**config.mk**
```make
export PLATFORM = ihp-sg13g2
export DESIGN_NAME = pool_upsample_2x
export DESIGN_NICKNAME = d
export VERILOG_FILES = /design/src/rtl/pool_upsample_2x.sv
export SDC_FILE = /design/constraint.sdc
export NUM_CORES = 1
export LEC_CHECK = 0
export BUFFER_PORTS_ARGS = -buffer_cell sg13g2_buf_1
export CORE_MARGIN = 20
export CORE_UTILIZATION = 57
export DETAILED_ROUTE_END_ITERATION = 8
export PLACE_DENSITY = 0.82
export SYNTH_ARGS = -nofsm -noshare
export SYNTH_HDL_FRONTEND = slang
export SYNTH_SLANG_ARGS = --single-unit
```
**constraint.sdc**
```tcl
create_clock -name clk -period 2.5 [get_ports clk]
set_clock_uncertainty 0.1 [all_clocks]
set_input_delay 0.125 -clock clk [delete_from_list [all_inputs] [get_ports clk]]
set_output_delay 0.125 -clock clk [all_outputs]
set_load 0.05 [all_outputs]
```
**src/rtl/pool_upsample_2x.sv**
```systemverilog
// ---------------------------------------------------------------------------
// pool_upsample_2x
//   Streaming 2x nearest-neighbour upsampler for 4-bit pixels. A W2 x H2
//   raster input becomes a 2*W2 x 2*H2 raster output: each pixel is sent
//   twice on the even output row, then replayed twice on the odd output row
//   from a one-row line buffer.
//
//   Optional build macro: UPS_PACK_EN
//     defined   : out_data is 8 bits {p,p}, one beat per pixel per output row
//     undefined : out_data is 4 bits, two beats per pixel per output row
//
//   States:
//     S_PASS | even output row, pixels come from the input port
//     S_REPL | odd output row, pixels are replayed from the line buffer
//
// Ports:
//   clk, rst              clock, asynchronous active-high reset
//   in_valid/in_ready     input handshake, in_data = 4-bit pixel
//   out_valid/out_ready   output handshake, out_data = pixel (or packed pair)
//   out_eol               beat is the last of an output row
//   out_eof               beat is the last of the output frame
// ---------------------------------------------------------------------------
module pool_upsample_2x #(
    parameter int W2 = 90,
    parameter int H2 = 90,
    parameter int CW = 7,
    parameter int RW = 7
) (
    input  logic       clk,
    input  logic       rst,
    input  logic       in_valid,
    output logic       in_ready,
    input  logic [3:0] in_data,
    output logic       out_valid,
    input  logic       out_ready,
`ifdef UPS_PACK_EN
    output logic [7:0] out_data,
`else
    output logic [3:0] out_data,
`endif
    output logic       out_eol,
    output logic       out_eof
);

    typedef enum logic {S_PASS = 1'b0, S_REPL = 1'b1} state_t;

    localparam logic [CW-1:0] LAST_COL = CW'(W2 - 1);
    localparam logic [RW-1:0] LAST_ROW = RW'(H2 - 1);

    state_t        r_state;
    logic [CW-1:0] r_col;
    logic [RW-1:0] r_row;
    logic          r_active;
    logic          r_out_valid;
    logic          r_out_eol;
    logic          r_out_eof;
    logic [3:0]    r_linebuf [W2];
`ifdef UPS_PACK_EN
    logic [7:0]    r_out_data;
`else
    logic [3:0]    r_out_data;
    logic          r_rep;
`endif

    logic          w_rep;
    logic          w_hs;
    logic          w_adv;
    logic          w_last_col;
    logic [CW-1:0] w_col_next;
    logic [CW-1:0] w_ld_col;
    logic          w_in_ready;
    logic          w_take;
    logic          w_repl_ld;
    logic          w_ld;
    logic [3:0]    w_ld_data;

`ifdef UPS_PACK_EN
    assign w_rep = 1'b1;
`else
    assign w_rep = r_rep;
`endif

    // w_adv: the output register finishes its current pixel this cycle
    assign w_hs       = r_out_valid && out_ready;
    assign w_adv      = w_hs && w_rep;
    assign w_last_col = (r_col == LAST_COL);
    assign w_col_next = w_last_col ? '0 : r_col + 1'b1;
    // column of the pixel that would be loaded this cycle
    assign w_ld_col   = r_out_valid ? w_col_next : r_col;

    // New pixels are taken whenever the output register is about to be
    // free, except at the end of an even row (the replay row follows).
    // The final replay beat of a row already makes room for the next
    // input pixel so a held input stream runs without output bubbles.
    assign w_in_ready = r_active &&
                        (((r_state == S_PASS) && (!r_out_valid || (w_adv && !w_last_col))) ||
                         ((r_state == S_REPL) && w_adv && w_last_col));
    assign w_take     = in_valid && w_in_ready;
    assign w_repl_ld  = w_adv && ((r_state == S_PASS) ? w_last_col : !w_last_col);
    assign w_ld       = w_take || w_repl_ld;
    assign w_ld_data  = w_take ? in_data : r_linebuf[w_ld_col];

    always_ff @(posedge clk or posedge rst) begin
        if (rst) begin
            r_state     <= S_PASS;
            r_col       <= '0;
            r_row       <= '0;
            r_active    <= 1'b0;
            r_out_valid <= 1'b0;
            r_out_data  <= '0;
            r_out_eol   <= 1'b0;
            r_out_eof   <= 1'b0;
`ifndef UPS_PACK_EN
            r_rep       <= 1'b0;
`endif
        end else begin
            r_active <= 1'b1;
            if (w_adv) begin
                r_col <= w_col_next;
                if (w_last_col) begin
                    if (r_state == S_PASS) begin
                        r_state <= S_REPL;
                    end else begin
                        r_state <= S_PASS;
                        r_row   <= (r_row == LAST_ROW) ? '0 : r_row + 1'b1;
                    end
                end
            end
            if (w_ld) begin
                r_out_valid <= 1'b1;
`ifdef UPS_PACK_EN
                r_out_data  <= {w_ld_data, w_ld_data};
                r_out_eol   <= (w_ld_col == LAST_COL);
                r_out_eof   <= w_repl_ld && (w_ld_col == LAST_COL) && (r_row == LAST_ROW);
`else
                r_out_data  <= w_ld_data;
                r_rep       <= 1'b0;
                r_out_eol   <= 1'b0;
                r_out_eof   <= 1'b0;
`endif
            end else if (w_adv) begin
                r_out_valid <= 1'b0;
            end
`ifndef UPS_PACK_EN
            else if (w_hs && !r_rep) begin
                // second copy of the same pixel; flags mark its row/frame end
                r_rep     <= 1'b1;
                r_out_eol <= w_last_col;
                r_out_eof <= w_last_col && (r_state == S_REPL) && (r_row == LAST_ROW);
            end
`endif
        end
    end

    // line buffer is storage only; its contents need no reset
    always_ff @(posedge clk) begin
        if (w_take) begin
            r_linebuf[w_ld_col] <= in_data;
        end
    end

    assign in_ready  = w_in_ready;
    assign out_valid = r_out_valid;
    assign out_data  = r_out_data;
    assign out_eol   = r_out_eol;
    assign out_eof   = r_out_eof;

endmodule
```
==> results.txt, run 1 <==
Relative slew margins: 79.68%
Final period util: 95.74%
RSZ-0062 raised after global routing: no
CP most frequent cell: buf_1
sequential share of power: 51.5%
io pins: 16
clk slew on worst S/H paths: 0.03 ns
YS warnings: 1
drt wl/cell: 35.10 um
hold path depth: 2
R2R depth: 10
ANT cells: 0
post-synthesis register bit count: 384
DRC viols: 0
Crit path max-delay family: buffers and inverters
Worst-Margin Slew: 0.5096 ns
share of layout cells above drive strength 1: 8.528%
Pleak: 1580 nW
Initial Utilization: 57.71%
CTS root buf: buf_8
sequential share of the synthesized area: 53.47%
Total Wirelength: 76.55 mm
Min-Delay Path Class: input port to flop
Die W: 288.5 um
detailed router's first-iteration violation count: 1,227
Final HPWL DP: 58.60 mm
Synth Area per Inst: 20.32 um2
max-fanout violation count: 0
R2R Path Start: r_col[1]$_DFFE_PP0P_
Placer Congestion: 0.5449
largest net degree at the start of global routing: 9
Critical-path top delay cell: buf_1
crit path buf inv count: 4
CTS Sinks: 384
outcome: finished clean
DR vias/cell: 6.736
Critical Path AT: 2.48 ns
CP startpoint kind: flop
Tapcells: 0
cells along the critical path: buf_1 -> buf_1 -> buf_1 -> buf_1 -> mux4_1 -> a22oi_1 -> nand3_1 -> a22oi_1 -> and3_1 -> a221oi_1
Clk network pwr share: 28.9%
commonest non-fill, non-tap cell in the layout: dfrbpq_1
Reg2Reg Setup Slack: 0.11 ns
Area Growth Syn to Fin: 13.00%
WS Path Type: flop to flop
power density cells: 415.0 nW/um2
Highest Clock Rate: 417.8 MHz
Inserted Clock Buffers: 57
crit path max fanout: 8
first-pass GRT wire length: 114.0 mm
min-delay src: in_data[3]
Setup TNS Final: 0 ns
Final setup viols: 0
VDD IR max: 17,810 uV
endpoint of the worst register-to-register path: out_data[1]$_DFFE_PP0P_
CTS tree: done
# rows: 65
Tmin final: 2.393 ns
switching share of power: 24.82%
Sw Pwr: 0.004096 W
initial antenna violation count: 0
Worst path max stage delay: 0.36 ns
H-tree levels: 3
Comb pwr share: 19.6%
most frequent cells in the layout: 384 x dfrbpq_1, 361 x tiehi, 329 x mux2_1
Worst-Skew Late Latency: 0.33 ns
Max Cap Viol: 0
element type at the critical path end: flop
Pint: 0.01240 W
Remaining Overflow, GRT: 0
Buffers on Ports: 15
Worst EP required: 2.59 ns
Die H: 288.5 um
Post-Synthesis Cells: 1,732
Final Hold Fails: 0
Endpoint, Worst Hold: r_linebuf[69][3]$_DFFE_PP_
# nets final: 2,191
All-Layer GR Usage: 11.80%
Via Count: 14,692
vias in the first global route: 14,973
post-route ant nets: 0
total power draw: 0.01650 W
Slew Viols, Final: 0
router iterations before antenna repair: 5
Max Buffers Root-to-Sink: 3
Synth Cell Area: 35,190 um2
fillers: 2,752
Distinct cells, synth: 39
top_reg_cell synth: dfrbpq_1
Core ar.: 60,970 um2
Die ar.: 83,210 um2
## layer usage
layer	global-route usage [%]	vias to the layer above	wire, um
Metal3	19.04	813	34160
Metal5	0.04906	-	343
Metal4	1.202	36	6475
Metal2	27.95	6867	35580
Metal1	-	6976	-
## metrics by stage
stage	worst slack, ns	hold slack [ns]	utilization, %	std cells	area [um2]
final	0.1066	0.05073	65.21	2181	39760
after detailed placement	0.01875	0.1759	61.18	2119	37300
after floorplan	0.6427	0.1504	-	2092	37800
after global routing	0.03071	0.03094	65.21	2181	39760
after global placement	0.08169	0.1712	61.18	2119	37300
after CTS	0.003691	0.02748	65.18	2179	39740
## worst register-to-register path, delay by kind of cell, from the launching register on
kind	cells	stage delay (ns)
flip-flops	1	0.24
AO/OA/AOI/OAI	3	0.34
multiplexers	1	0.19
AND/OR/NAND/NOR	2	0.33
buffers and inverters	4	1.05
## worst max-delay path by stage
stage	start	endpoint	slack, ns	cells past startpoint
floorplan	out_valid$_DFFE_PP0P_	r_linebuf[84][0]$_DFFE_PP_	0.64	13
global placement	r_col[1]$_DFFE_PP0P_	out_data[3]$_DFFE_PP0P_	0.08	12
detailed placement	r_col[1]$_DFFE_PP0P_	out_data[0]$_DFFE_PP0P_	0.02	12
CTS	r_col[1]$_DFFE_PP0P_	out_data[0]$_DFFE_PP0P_	0.004	12
global route	r_col[1]$_DFFE_PP0P_	out_data[0]$_DFFE_PP0P_	0.03	13
finish	r_col[1]$_DFFE_PP0P_	out_data[1]$_DFFE_PP0P_	0.11	10
## flip-flops by register name (all words and copies together) (netlist names)
register	count
r_row	7
out_eof	1
r_state	1
r_rep	1
out_data	4
r_col	7
r_active	1
out_eol	1
out_valid	1
r_linebuf	360
## logic make-up after synthesis
group           count (synthesis)  synth area share (%)
xor+xnor                       16                0.6601
other cells                     1               0.02063
simple gates                  478                 12.38
flops                         384                 53.47
buf+inv                       202                 6.204
compound gates                310                 9.004
mux                           341                 18.27
## timing repair
action                                  CTS  global route
setup buffers                             0             2
endpoints found under the hold margin    10             0
hold buffers                              3             0
endpoints found under the setup margin    0            29
resized for setup                         0             1
## final cells by class
type	instances	area, um2	share of cell area [%]
tie cells	361	2620	6.589
flip-flops and latches	384	18810	47.31
inverters	37	205.0	0.5156
repair buffers	197	1548	3.892
clock buffers	57	2390	6.010
multi-input cells	1145	14190	35.68
## synthesized netlist by cell type, types with 2 or more instances
| cell type | instances | area, um2 |
|---|---|---|
| a21oi_1 | 60 | 544.3 |
| mux4_1 | 12 | 457.2 |
| nor2_1 | 53 | 384.7 |
| xor2_1 | 6 | 87.09 |
| and3_1 | 5 | 63.50 |
| nor3_1 | 7 | 63.50 |
| and4_1 | 11 | 159.7 |
| buf_4 | 35 | 508.0 |
| nand2b_1 | 12 | 108.9 |
| dfrbpq_1 | 384 | 18810 |
| buf_2 | 38 | 344.7 |
| nand2_1 | 142 | 1031 |
| nor4_1 | 5 | 54.43 |
| nand2_2 | 61 | 664.1 |
| nand3_1 | 48 | 435.5 |
| buf_8 | 21 | 495.3 |
| o21ai_1 | 114 | 1034 |
| nor2b_1 | 10 | 90.72 |
| a22oi_1 | 99 | 1074 |
| and2_1 | 38 | 344.7 |
| nand4_1 | 26 | 283.0 |
| xnor2_1 | 10 | 145.2 |
| buf_1 | 68 | 493.5 |
| buf_16 | 3 | 136.1 |
| mux2_1 | 329 | 5969 |
| or4_1 | 4 | 58.06 |
| a21o_1 | 12 | 152.4 |
| a221oi_1 | 24 | 348.4 |
| nor2_2 | 39 | 424.6 |
| or2_1 | 11 | 99.79 |
| or3_1 | 2 | 25.40 |
| inv_1 | 35 | 190.5 |
| inv_2 | 2 | 14.52 |
## power groups by stage
stage | registers [W] | logic [W] | clock network, W
floorplan | 0.00856 | 0.00228 | 0
global placement | 0.00855 | 0.00306 | 0
detailed placement | 0.00856 | 0.00310 | 0
CTS | 0.00849 | 0.00312 | 0.00476
global route | 0.00849 | 0.00341 | 0.00498
finish | 0.00849 | 0.00324 | 0.00477
Power figures use the tool's default switching activity.
==> run 2, diff against run 1 <==
--- a/config.mk
+++ b/config.mk
@@ -10,6 +10,7 @@
 export CORE_UTILIZATION = 57
 export DETAILED_ROUTE_END_ITERATION = 8
 export PLACE_DENSITY = 0.82
+export RECOVER_POWER = 50
 export SYNTH_ARGS = -nofsm -noshare
 export SYNTH_HDL_FRONTEND = slang
 export SYNTH_SLANG_ARGS = --single-unit
==> run 2 against run 1 <==
  * Utilization down 0.27 points
  * Highest routed layer unchanged
  * First-iteration DRC count up 0.73%
  * Via count up 0.42%
  * Sequential power barely moved
  * Non-clock buffer count did not move
  * Fmax is 1.0% lower
  * Worst hold slack hardly changed
  * Worst setup slack worse by 0.024 ns
  * Clock-buffer cell count is the same
  * Critical path type unchanged
==> results.txt, run 2 (synthesized netlist as in run 1, its figures left out) <==
Highest Clock Rate: 413.6 MHz (-1.0%)
Clk network pwr share: 28.9% (about the same)
Setup WS pre-CTS: 0.01875 ns (unchanged)
multi-input logic area: 14,030 um2 (-1.1%)
cells along the critical path: buf_2 -> buf_1 -> nand2b_1 -> nor2_2 -> buf_1 -> nand2_1 -> nor2_1 -> mux2_1
Max Cap Viol: 0 (unchanged)
H-tree levels: 3 (unchanged)
vias in the first global route: 14,973 (unchanged)
Worst path max stage delay: 0.37 ns (about the same)
Seq. cell area: 18,810 um2 (unchanged)
Die H: 288.5 um (unchanged)
switching share of power: 24.77% (-0.049 points)
# rows: 65 (unchanged)
most used routing layer in global routing: Metal2
io pins: 16 (unchanged)
VDD IR max: 17,530 uV (-1.6%)
CTS Sinks: 384 (unchanged)
WS Path Type: flop to flop
share of layout cells above drive strength 1: 6.327% (-2.2 points)
Tapcells: 0 (unchanged)
Die W: 288.5 um (unchanged)
fillers: 2,782 (+1.1%)
slack of the critical path: 0.08239 ns (-0.02420 ns)
# nets final: 2,191 (unchanged)
power density cells: 416.4 nW/um2 (+0.33%)
Placed Cells: 2,119 (unchanged)
Most flops, register: r_linebuf
max-fanout violation count: 0 (unchanged)
Final Hold Fails: 0 (unchanged)
Die ar.: 83,210 um2 (unchanged)
drt wl/cell: 35.09 um (about the same)
Placer Congestion: 0.5449 (unchanged)
Setup TNS Final: 0 ns (unchanged)
Total Wirelength: 76.53 mm (about the same)
Final period util: 96.70% (+0.97 points)
commonest non-fill, non-tap cell in the layout: dfrbpq_1
max reg flops: 360 (unchanged)
Area Growth Syn to Fin: 12.54%
ANT cells: 0 (unchanged)
sequential share of power: 51.5% (about the same)
Initial Utilization: 57.71% (unchanged)
outcome: finished clean
Slew Viols, Final: 0 (unchanged)
Core ar.: 60,970 um2 (unchanged)
Critical-path top delay cell: nor2_2
Worst-Margin Slew: 0.4900 ns (-0.01957 ns)
Final setup viols: 0 (unchanged)
largest registers: r_linebuf x360, r_col x7, r_row x7
Pleak: 1583 nW (+0.19%)
All-Layer GR Usage: 11.80% (unchanged)
Buffers on Ports: 15 (unchanged)
router iterations before antenna repair: 5 (unchanged)
grt Metal3 use: 19.04% (unchanged)
CP most frequent cell: buf_1
Min-Delay Path Class: input port to flop
Sw Pwr: 0.004084 W (-0.27%)
first-pass GRT wire length: 114.0 mm (unchanged)
grt Metal4 use: 1.202% (unchanged)
Comb pwr share: 19.6% (about the same)
Worst-Skew Late Latency: 0.33 ns (about the same)
DR vias/cell: 6.764 (+0.42%)
CTS tree: done
crit path max fanout: 8 (unchanged)
Remaining Overflow, GRT: 0 (unchanged)
CTS root buf: buf_8
Pint: 0.01240 W (about the same)
Worst EP required: 2.61 ns (+0.02 ns)
Critical Path AT: 2.52 ns (+0.04 ns)
DRC viols: 0 (unchanged)
RSZ-0062 raised after global routing: no
element type at the critical path end: flop
Max Buffers Root-to-Sink: 3 (unchanged)
Tmin final: 2.418 ns (+0.02420 ns)
post-route ant nets: 0 (unchanged)
Final HPWL DP: 58.60 mm (unchanged)
Metal2 usage in global routing: 27.95% (unchanged)
clk slew on worst S/H paths: 0.03 ns (about the same)
initial antenna violation count: 0 (unchanged)
Relative slew margins: 80.46% (+0.78 points)
largest net degree at the start of global routing: 9 (unchanged)
Via Count: 14,753 (+0.42%)
most frequent cells in the layout: 384 x dfrbpq_1, 361 x tiehi, 329 x mux2_1
Inserted Clock Buffers: 57 (unchanged)
detailed router's first-iteration violation count: 1,236 (+0.73%)
final cell count without fillers: 2,181 (unchanged)
CP startpoint kind: flop
run 2: path summary, 6_finish.rpt:
kind                                       startpoint                          to  slack (ns)  cells past startpoint
setup / recovery                 r_col[2]$_DFFE_PP0P_  r_linebuf[35][3]$_DFFE_PP_        0.08                      8
hold / removal                             in_data[3]  r_linebuf[69][3]$_DFFE_PP_        0.05                      2
setup reg to reg                 r_col[2]$_DFFE_PP0P_  r_linebuf[35][3]$_DFFE_PP_        0.08                      8
hold reg to reg            r_linebuf[45][1]$_DFFE_PP_  r_linebuf[45][1]$_DFFE_PP_        0.18                      2
max in group asynchronous                         rst     out_data[0]$_DFFE_PP0P_        1.38                      5
min in group asynchronous                         rst        r_row[4]$_DFFE_PP0P_        0.36                      3
run 2: stage by stage:
stage          hold WS, ns  instance area [um2]  util [%]  power, W
6_report           0.05053                39600     64.95   0.01649
5_1_grt            0.03094                39600     64.95   0.01687
4_1_cts            0.02748                39740     65.18   0.01637
3_5_place_dp        0.1759                37300     61.18   0.01166
3_3_place_gp        0.1712                37300     61.18   0.01161
2_1_floorplan       0.1504                37800         -   0.01084
run 2: critical path, delay by kind of cell, from the launching register on:
kind | cells | cell delay (ns)
flip-flops | 1 | 0.26
AND/OR/NAND/NOR | 4 | 1.17
buffers and inverters | 3 | 0.51
multiplexers | 1 | 0.24
run 2: per-layer routing:
layer   wire (um)  vias to the layer above  share of wire [%]
Metal1          -                     6980                  -
Metal2      35550                     6896                 46
Metal3      34180                      824                 45
Metal4       6433                       53                8.4
Metal5        371                        -               0.48
run 2: cell type report:
cell class | count | area share (%)
sequential | 384 | 47.51
tie | 361 | 6.616
multi-input combinational | 1145 | 35.44
clock buffer | 57 | 6.034
timing repair buffer | 197 | 3.899
inverter | 37 | 0.5086
run 2: power groups by stage:
stage                     logic [W]  clock network [W]  registers (W)
after global routing        0.00340            0.00498        0.00849
after CTS                   0.00312            0.00476        0.00849
after global placement      0.00306                  0        0.00855
after detailed placement    0.00310                  0        0.00856
final                       0.00323            0.00477        0.00849
after floorplan             0.00228                  0        0.00856
run 2: timing repair:
action	4_1_cts	5_1_grt
resized for setup	0	1
hold buffers	3	0
endpoints found under the setup margin	0	29
endpoints found under the hold margin	10	0
setup buffers	0	2
==> run 3, diff against run 2 <==
--- a/config.mk
+++ b/config.mk
@@ -5,7 +5,7 @@
 export SDC_FILE = /design/constraint.sdc
 export NUM_CORES = 1
 export LEC_CHECK = 0
-export BUFFER_PORTS_ARGS = -buffer_cell sg13g2_buf_1
+export BUFFER_PORTS_ARGS = -buffer_cell sg13g2_buf_2
 export CORE_MARGIN = 20
 export CORE_UTILIZATION = 57
 export DETAILED_ROUTE_END_ITERATION = 8
==> run 3 against run 2 <==
  * Via count down 1.1%
  * Fmax up 0.72%
  * Clock-buffer cell count unchanged
  * Global-route usage down 0.24 points
  * Worst hold slack better by 0.13 ns
  * Combinational power about the same
  * Non-clock buffer count up 5
  * Utilization up 0.15 points
  * Sequential share of layout area down 0.11 points
  * Flip-flop and latch count unchanged
  * Clock power about the same
  * Die area unchanged
  * Largest power group unchanged
  * Highest routed layer unchanged
==> results.txt, run 3 (synthesized netlist as in run 1, its figures left out) <==
Via Count: 14,596 (-1.1%)
ANT cells: 0 (unchanged)
CP startpoint kind: flop
hold path depth: 2 (unchanged)
WS Path Type: flop to flop
Setup TNS Final: 0 ns (unchanged)
placed cell areas: 37,320 um2 (about the same)
detailed router's first-iteration violation count: 1,147 (-7.2%)
CTS Sinks: 384 (unchanged)
vias in the first global route: 14,592 (-2.5%)
max-fanout violation count: 0 (unchanged)
RSZ-0062 raised after global routing: no
router iterations before antenna repair: 5 (unchanged)
fillers: 2,797 (+0.54%)
multi-input logic area: 14,060 um2 (+0.18%)
Buffers on Ports: 15 (unchanged)
Metal4 routed WL: 6.023 mm (-6.4%)
Area Growth Syn to Fin: 12.80%
CTS root buf: buf_8
DR vias/cell: 6.677 (-1.3%)
share of layout cells above drive strength 1: 7.182% (+0.85 points)
Inserted Clock Buffers: 57 (unchanged)
Initial Utilization: 57.71% (unchanged)
endpoint of the worst register-to-register path: r_linebuf[28][1]$_DFFE_PP_
Die ar.: 83,210 um2 (unchanged)
R2R depth: 9 (+1)
Highest Clock Rate: 416.6 MHz (+0.72%)
Relative slew margins: 75.41% (-5.1 points)
Tmin final: 2.400 ns (-0.01733 ns)
power density cells: 414.8 nW/um2 (-0.38%)
# rows: 65 (unchanged)
Worst-Skew Late Latency: 0.33 ns (about the same)
Final period util: 96.01% (-0.69 points)
Critical Path AT: 2.49 ns (-0.03 ns)
element type at the critical path end: flop
All-Layer GR Usage: 11.56% (-0.24 points)
Die W: 288.5 um (unchanged)
max reg flops: 360 (unchanged)
Min-Delay Path Class: flop to flop
Most flops, register: r_linebuf
CTS tree: done
crit path max fanout: 8 (unchanged)
largest registers: r_linebuf x360, r_col x7, r_row x7
Final Hold Fails: 0 (unchanged)
DRC viols: 0 (unchanged)
first-pass GRT wire length: 111.2 mm (-2.5%)
Seq. cell area: 18,810 um2 (unchanged)
Detail Route Metal3 WL: 33.39 mm (-2.3%)
Max Buffers Root-to-Sink: 3 (unchanged)
Slew Viols, Final: 0 (unchanged)
wl on Metal2: 35.53 mm (about the same)
H-tree levels: 3 (unchanged)
Final setup viols: 0 (unchanged)
clk slew on worst S/H paths: 0.03 ns (about the same)
largest net degree at the start of global routing: 9 (unchanged)
Placer Congestion: 0.6179 (+13%)
Design Area, Final: 39,690 um2 (+0.23%)
Final HPWL DP: 58.18 mm (-0.72%)
Reg2Reg Setup Slack: 0.1 ns (+0.02 ns)
# nets final: 2,196 (+0.23%)
VDD IR max: 14,880 uV (-15%)
min-delay src: r_linebuf[2][1]$_DFFE_PP_
post-route ant nets: 0 (unchanged)
Pleak: 1579 nW (-0.25%)
Remaining Overflow, GRT: 0 (unchanged)
Endpoint, Worst Hold: r_linebuf[2][1]$_DFFE_PP_
io pins: 16 (unchanged)
Worst EP required: 2.59 ns (-0.02 ns)
R2R Path Start: r_col[0]$_DFFE_PP0P_
most frequent cells in the layout: 384 x dfrbpq_1, 361 x tiehi, 329 x mux2_1
Core ar.: 60,970 um2 (unchanged)
Worst-Margin Slew: 0.6167 ns (+0.1266 ns)
Die H: 288.5 um (unchanged)
drt wl/cell: 34.53 um (-1.6%)
Max Cap Viol: 0 (unchanged)
Tapcells: 0 (unchanged)
outcome: finished clean
commonest non-fill, non-tap cell in the layout: dfrbpq_1
Total Wirelength: 75.48 mm (-1.4%)
initial antenna violation count: 0 (unchanged)
## run 3: cell types whose count changed in the layout (fill, tap and decap cells not counted), moves of 2 or more
cell / previous run / this run
nand2_1: 156 / 162
inv_1: 37 / 35
dlygate4sd3_1: 3 / 6
nand2_2: 47 / 41
nor2_1: 82 / 65
inv_2: 0 / 2
nor2_2: 10 / 27
buf_2: 14 / 23
buf_1: 174 / 168
## run 3: through the flow
stage	std cells	hold WS (ns)	total power, W	util (%)	worst slack (ns)
detailed placement	2119	0.1759	0.01163	61.20	-0.04594
finish	2186	0.1845	0.01646	65.10	0.09972
CTS	2182	0.1830	0.01636	65.28	0.001927
global placement	2119	0.1730	0.01157	61.20	-0.03053
floorplan	2092	0.1504	0.01084	-	0.6427
global route	2186	0.1936	0.01682	65.10	0.01799
## run 3: worst max path at each step
stage / to / from
CTS: out_data[0]$_DFFE_PP0P_ / out_valid$_DFFE_PP0P_
finish: r_linebuf[28][1]$_DFFE_PP_ / r_col[0]$_DFFE_PP0P_
detailed placement: r_linebuf[7][0]$_DFFE_PP_ / out_valid$_DFFE_PP0P_
global route: r_linebuf[28][1]$_DFFE_PP_ / r_col[0]$_DFFE_PP0P_
global placement: r_linebuf[7][0]$_DFFE_PP_ / out_valid$_DFFE_PP0P_
floorplan: r_linebuf[84][0]$_DFFE_PP_ / out_valid$_DFFE_PP0P_
## run 3: layout make-up
class,instances,area share [%]
sequential,384,47.39
inverter,37,0.5165
multi-input combinational,1145,35.42
timing repair buffer,202,4.050
clock buffer,57,6.020
tie,361,6.601
## run 3: metal layers
metal | vias up | track usage (%) | part of all wire, %
Metal4 | 68 | 1.218 | 8.0
Metal2 | 6766 | 27.46 | 47
Metal1 | 6986 | - | -
Metal5 | - | 0.02044 | 0.70
Metal3 | 776 | 18.58 | 44
## run 3: power breakdown
part / switching, W / total [W] / internal (W)
sequential: 0.0000812 / 0.00849 / 0.00841
clock: 0.00172 / 0.00476 / 0.00304
combinational: 0.00225 / 0.00321 / 0.000963
## run 3: critical path, cell delays in order, from the launching register on
cell	delay, ns
dfrbpq_1	0.23
buf_1	0.12
nor2_1	0.31
and2_1	0.30
a21o_1	0.27
buf_1	0.22
and2_1	0.35
nand2_2	0.20
nand2_1	0.10
o21ai_1	0.06
## run 3: what timing repair did
action,in CTS,in global routing
setup endpoints to repair,24,29
resized for setup,1,0
pin swaps,0,1
cloned,0,0
hold endpoints to repair,18,0
setup buffers,0,4
hold buffers,6,0
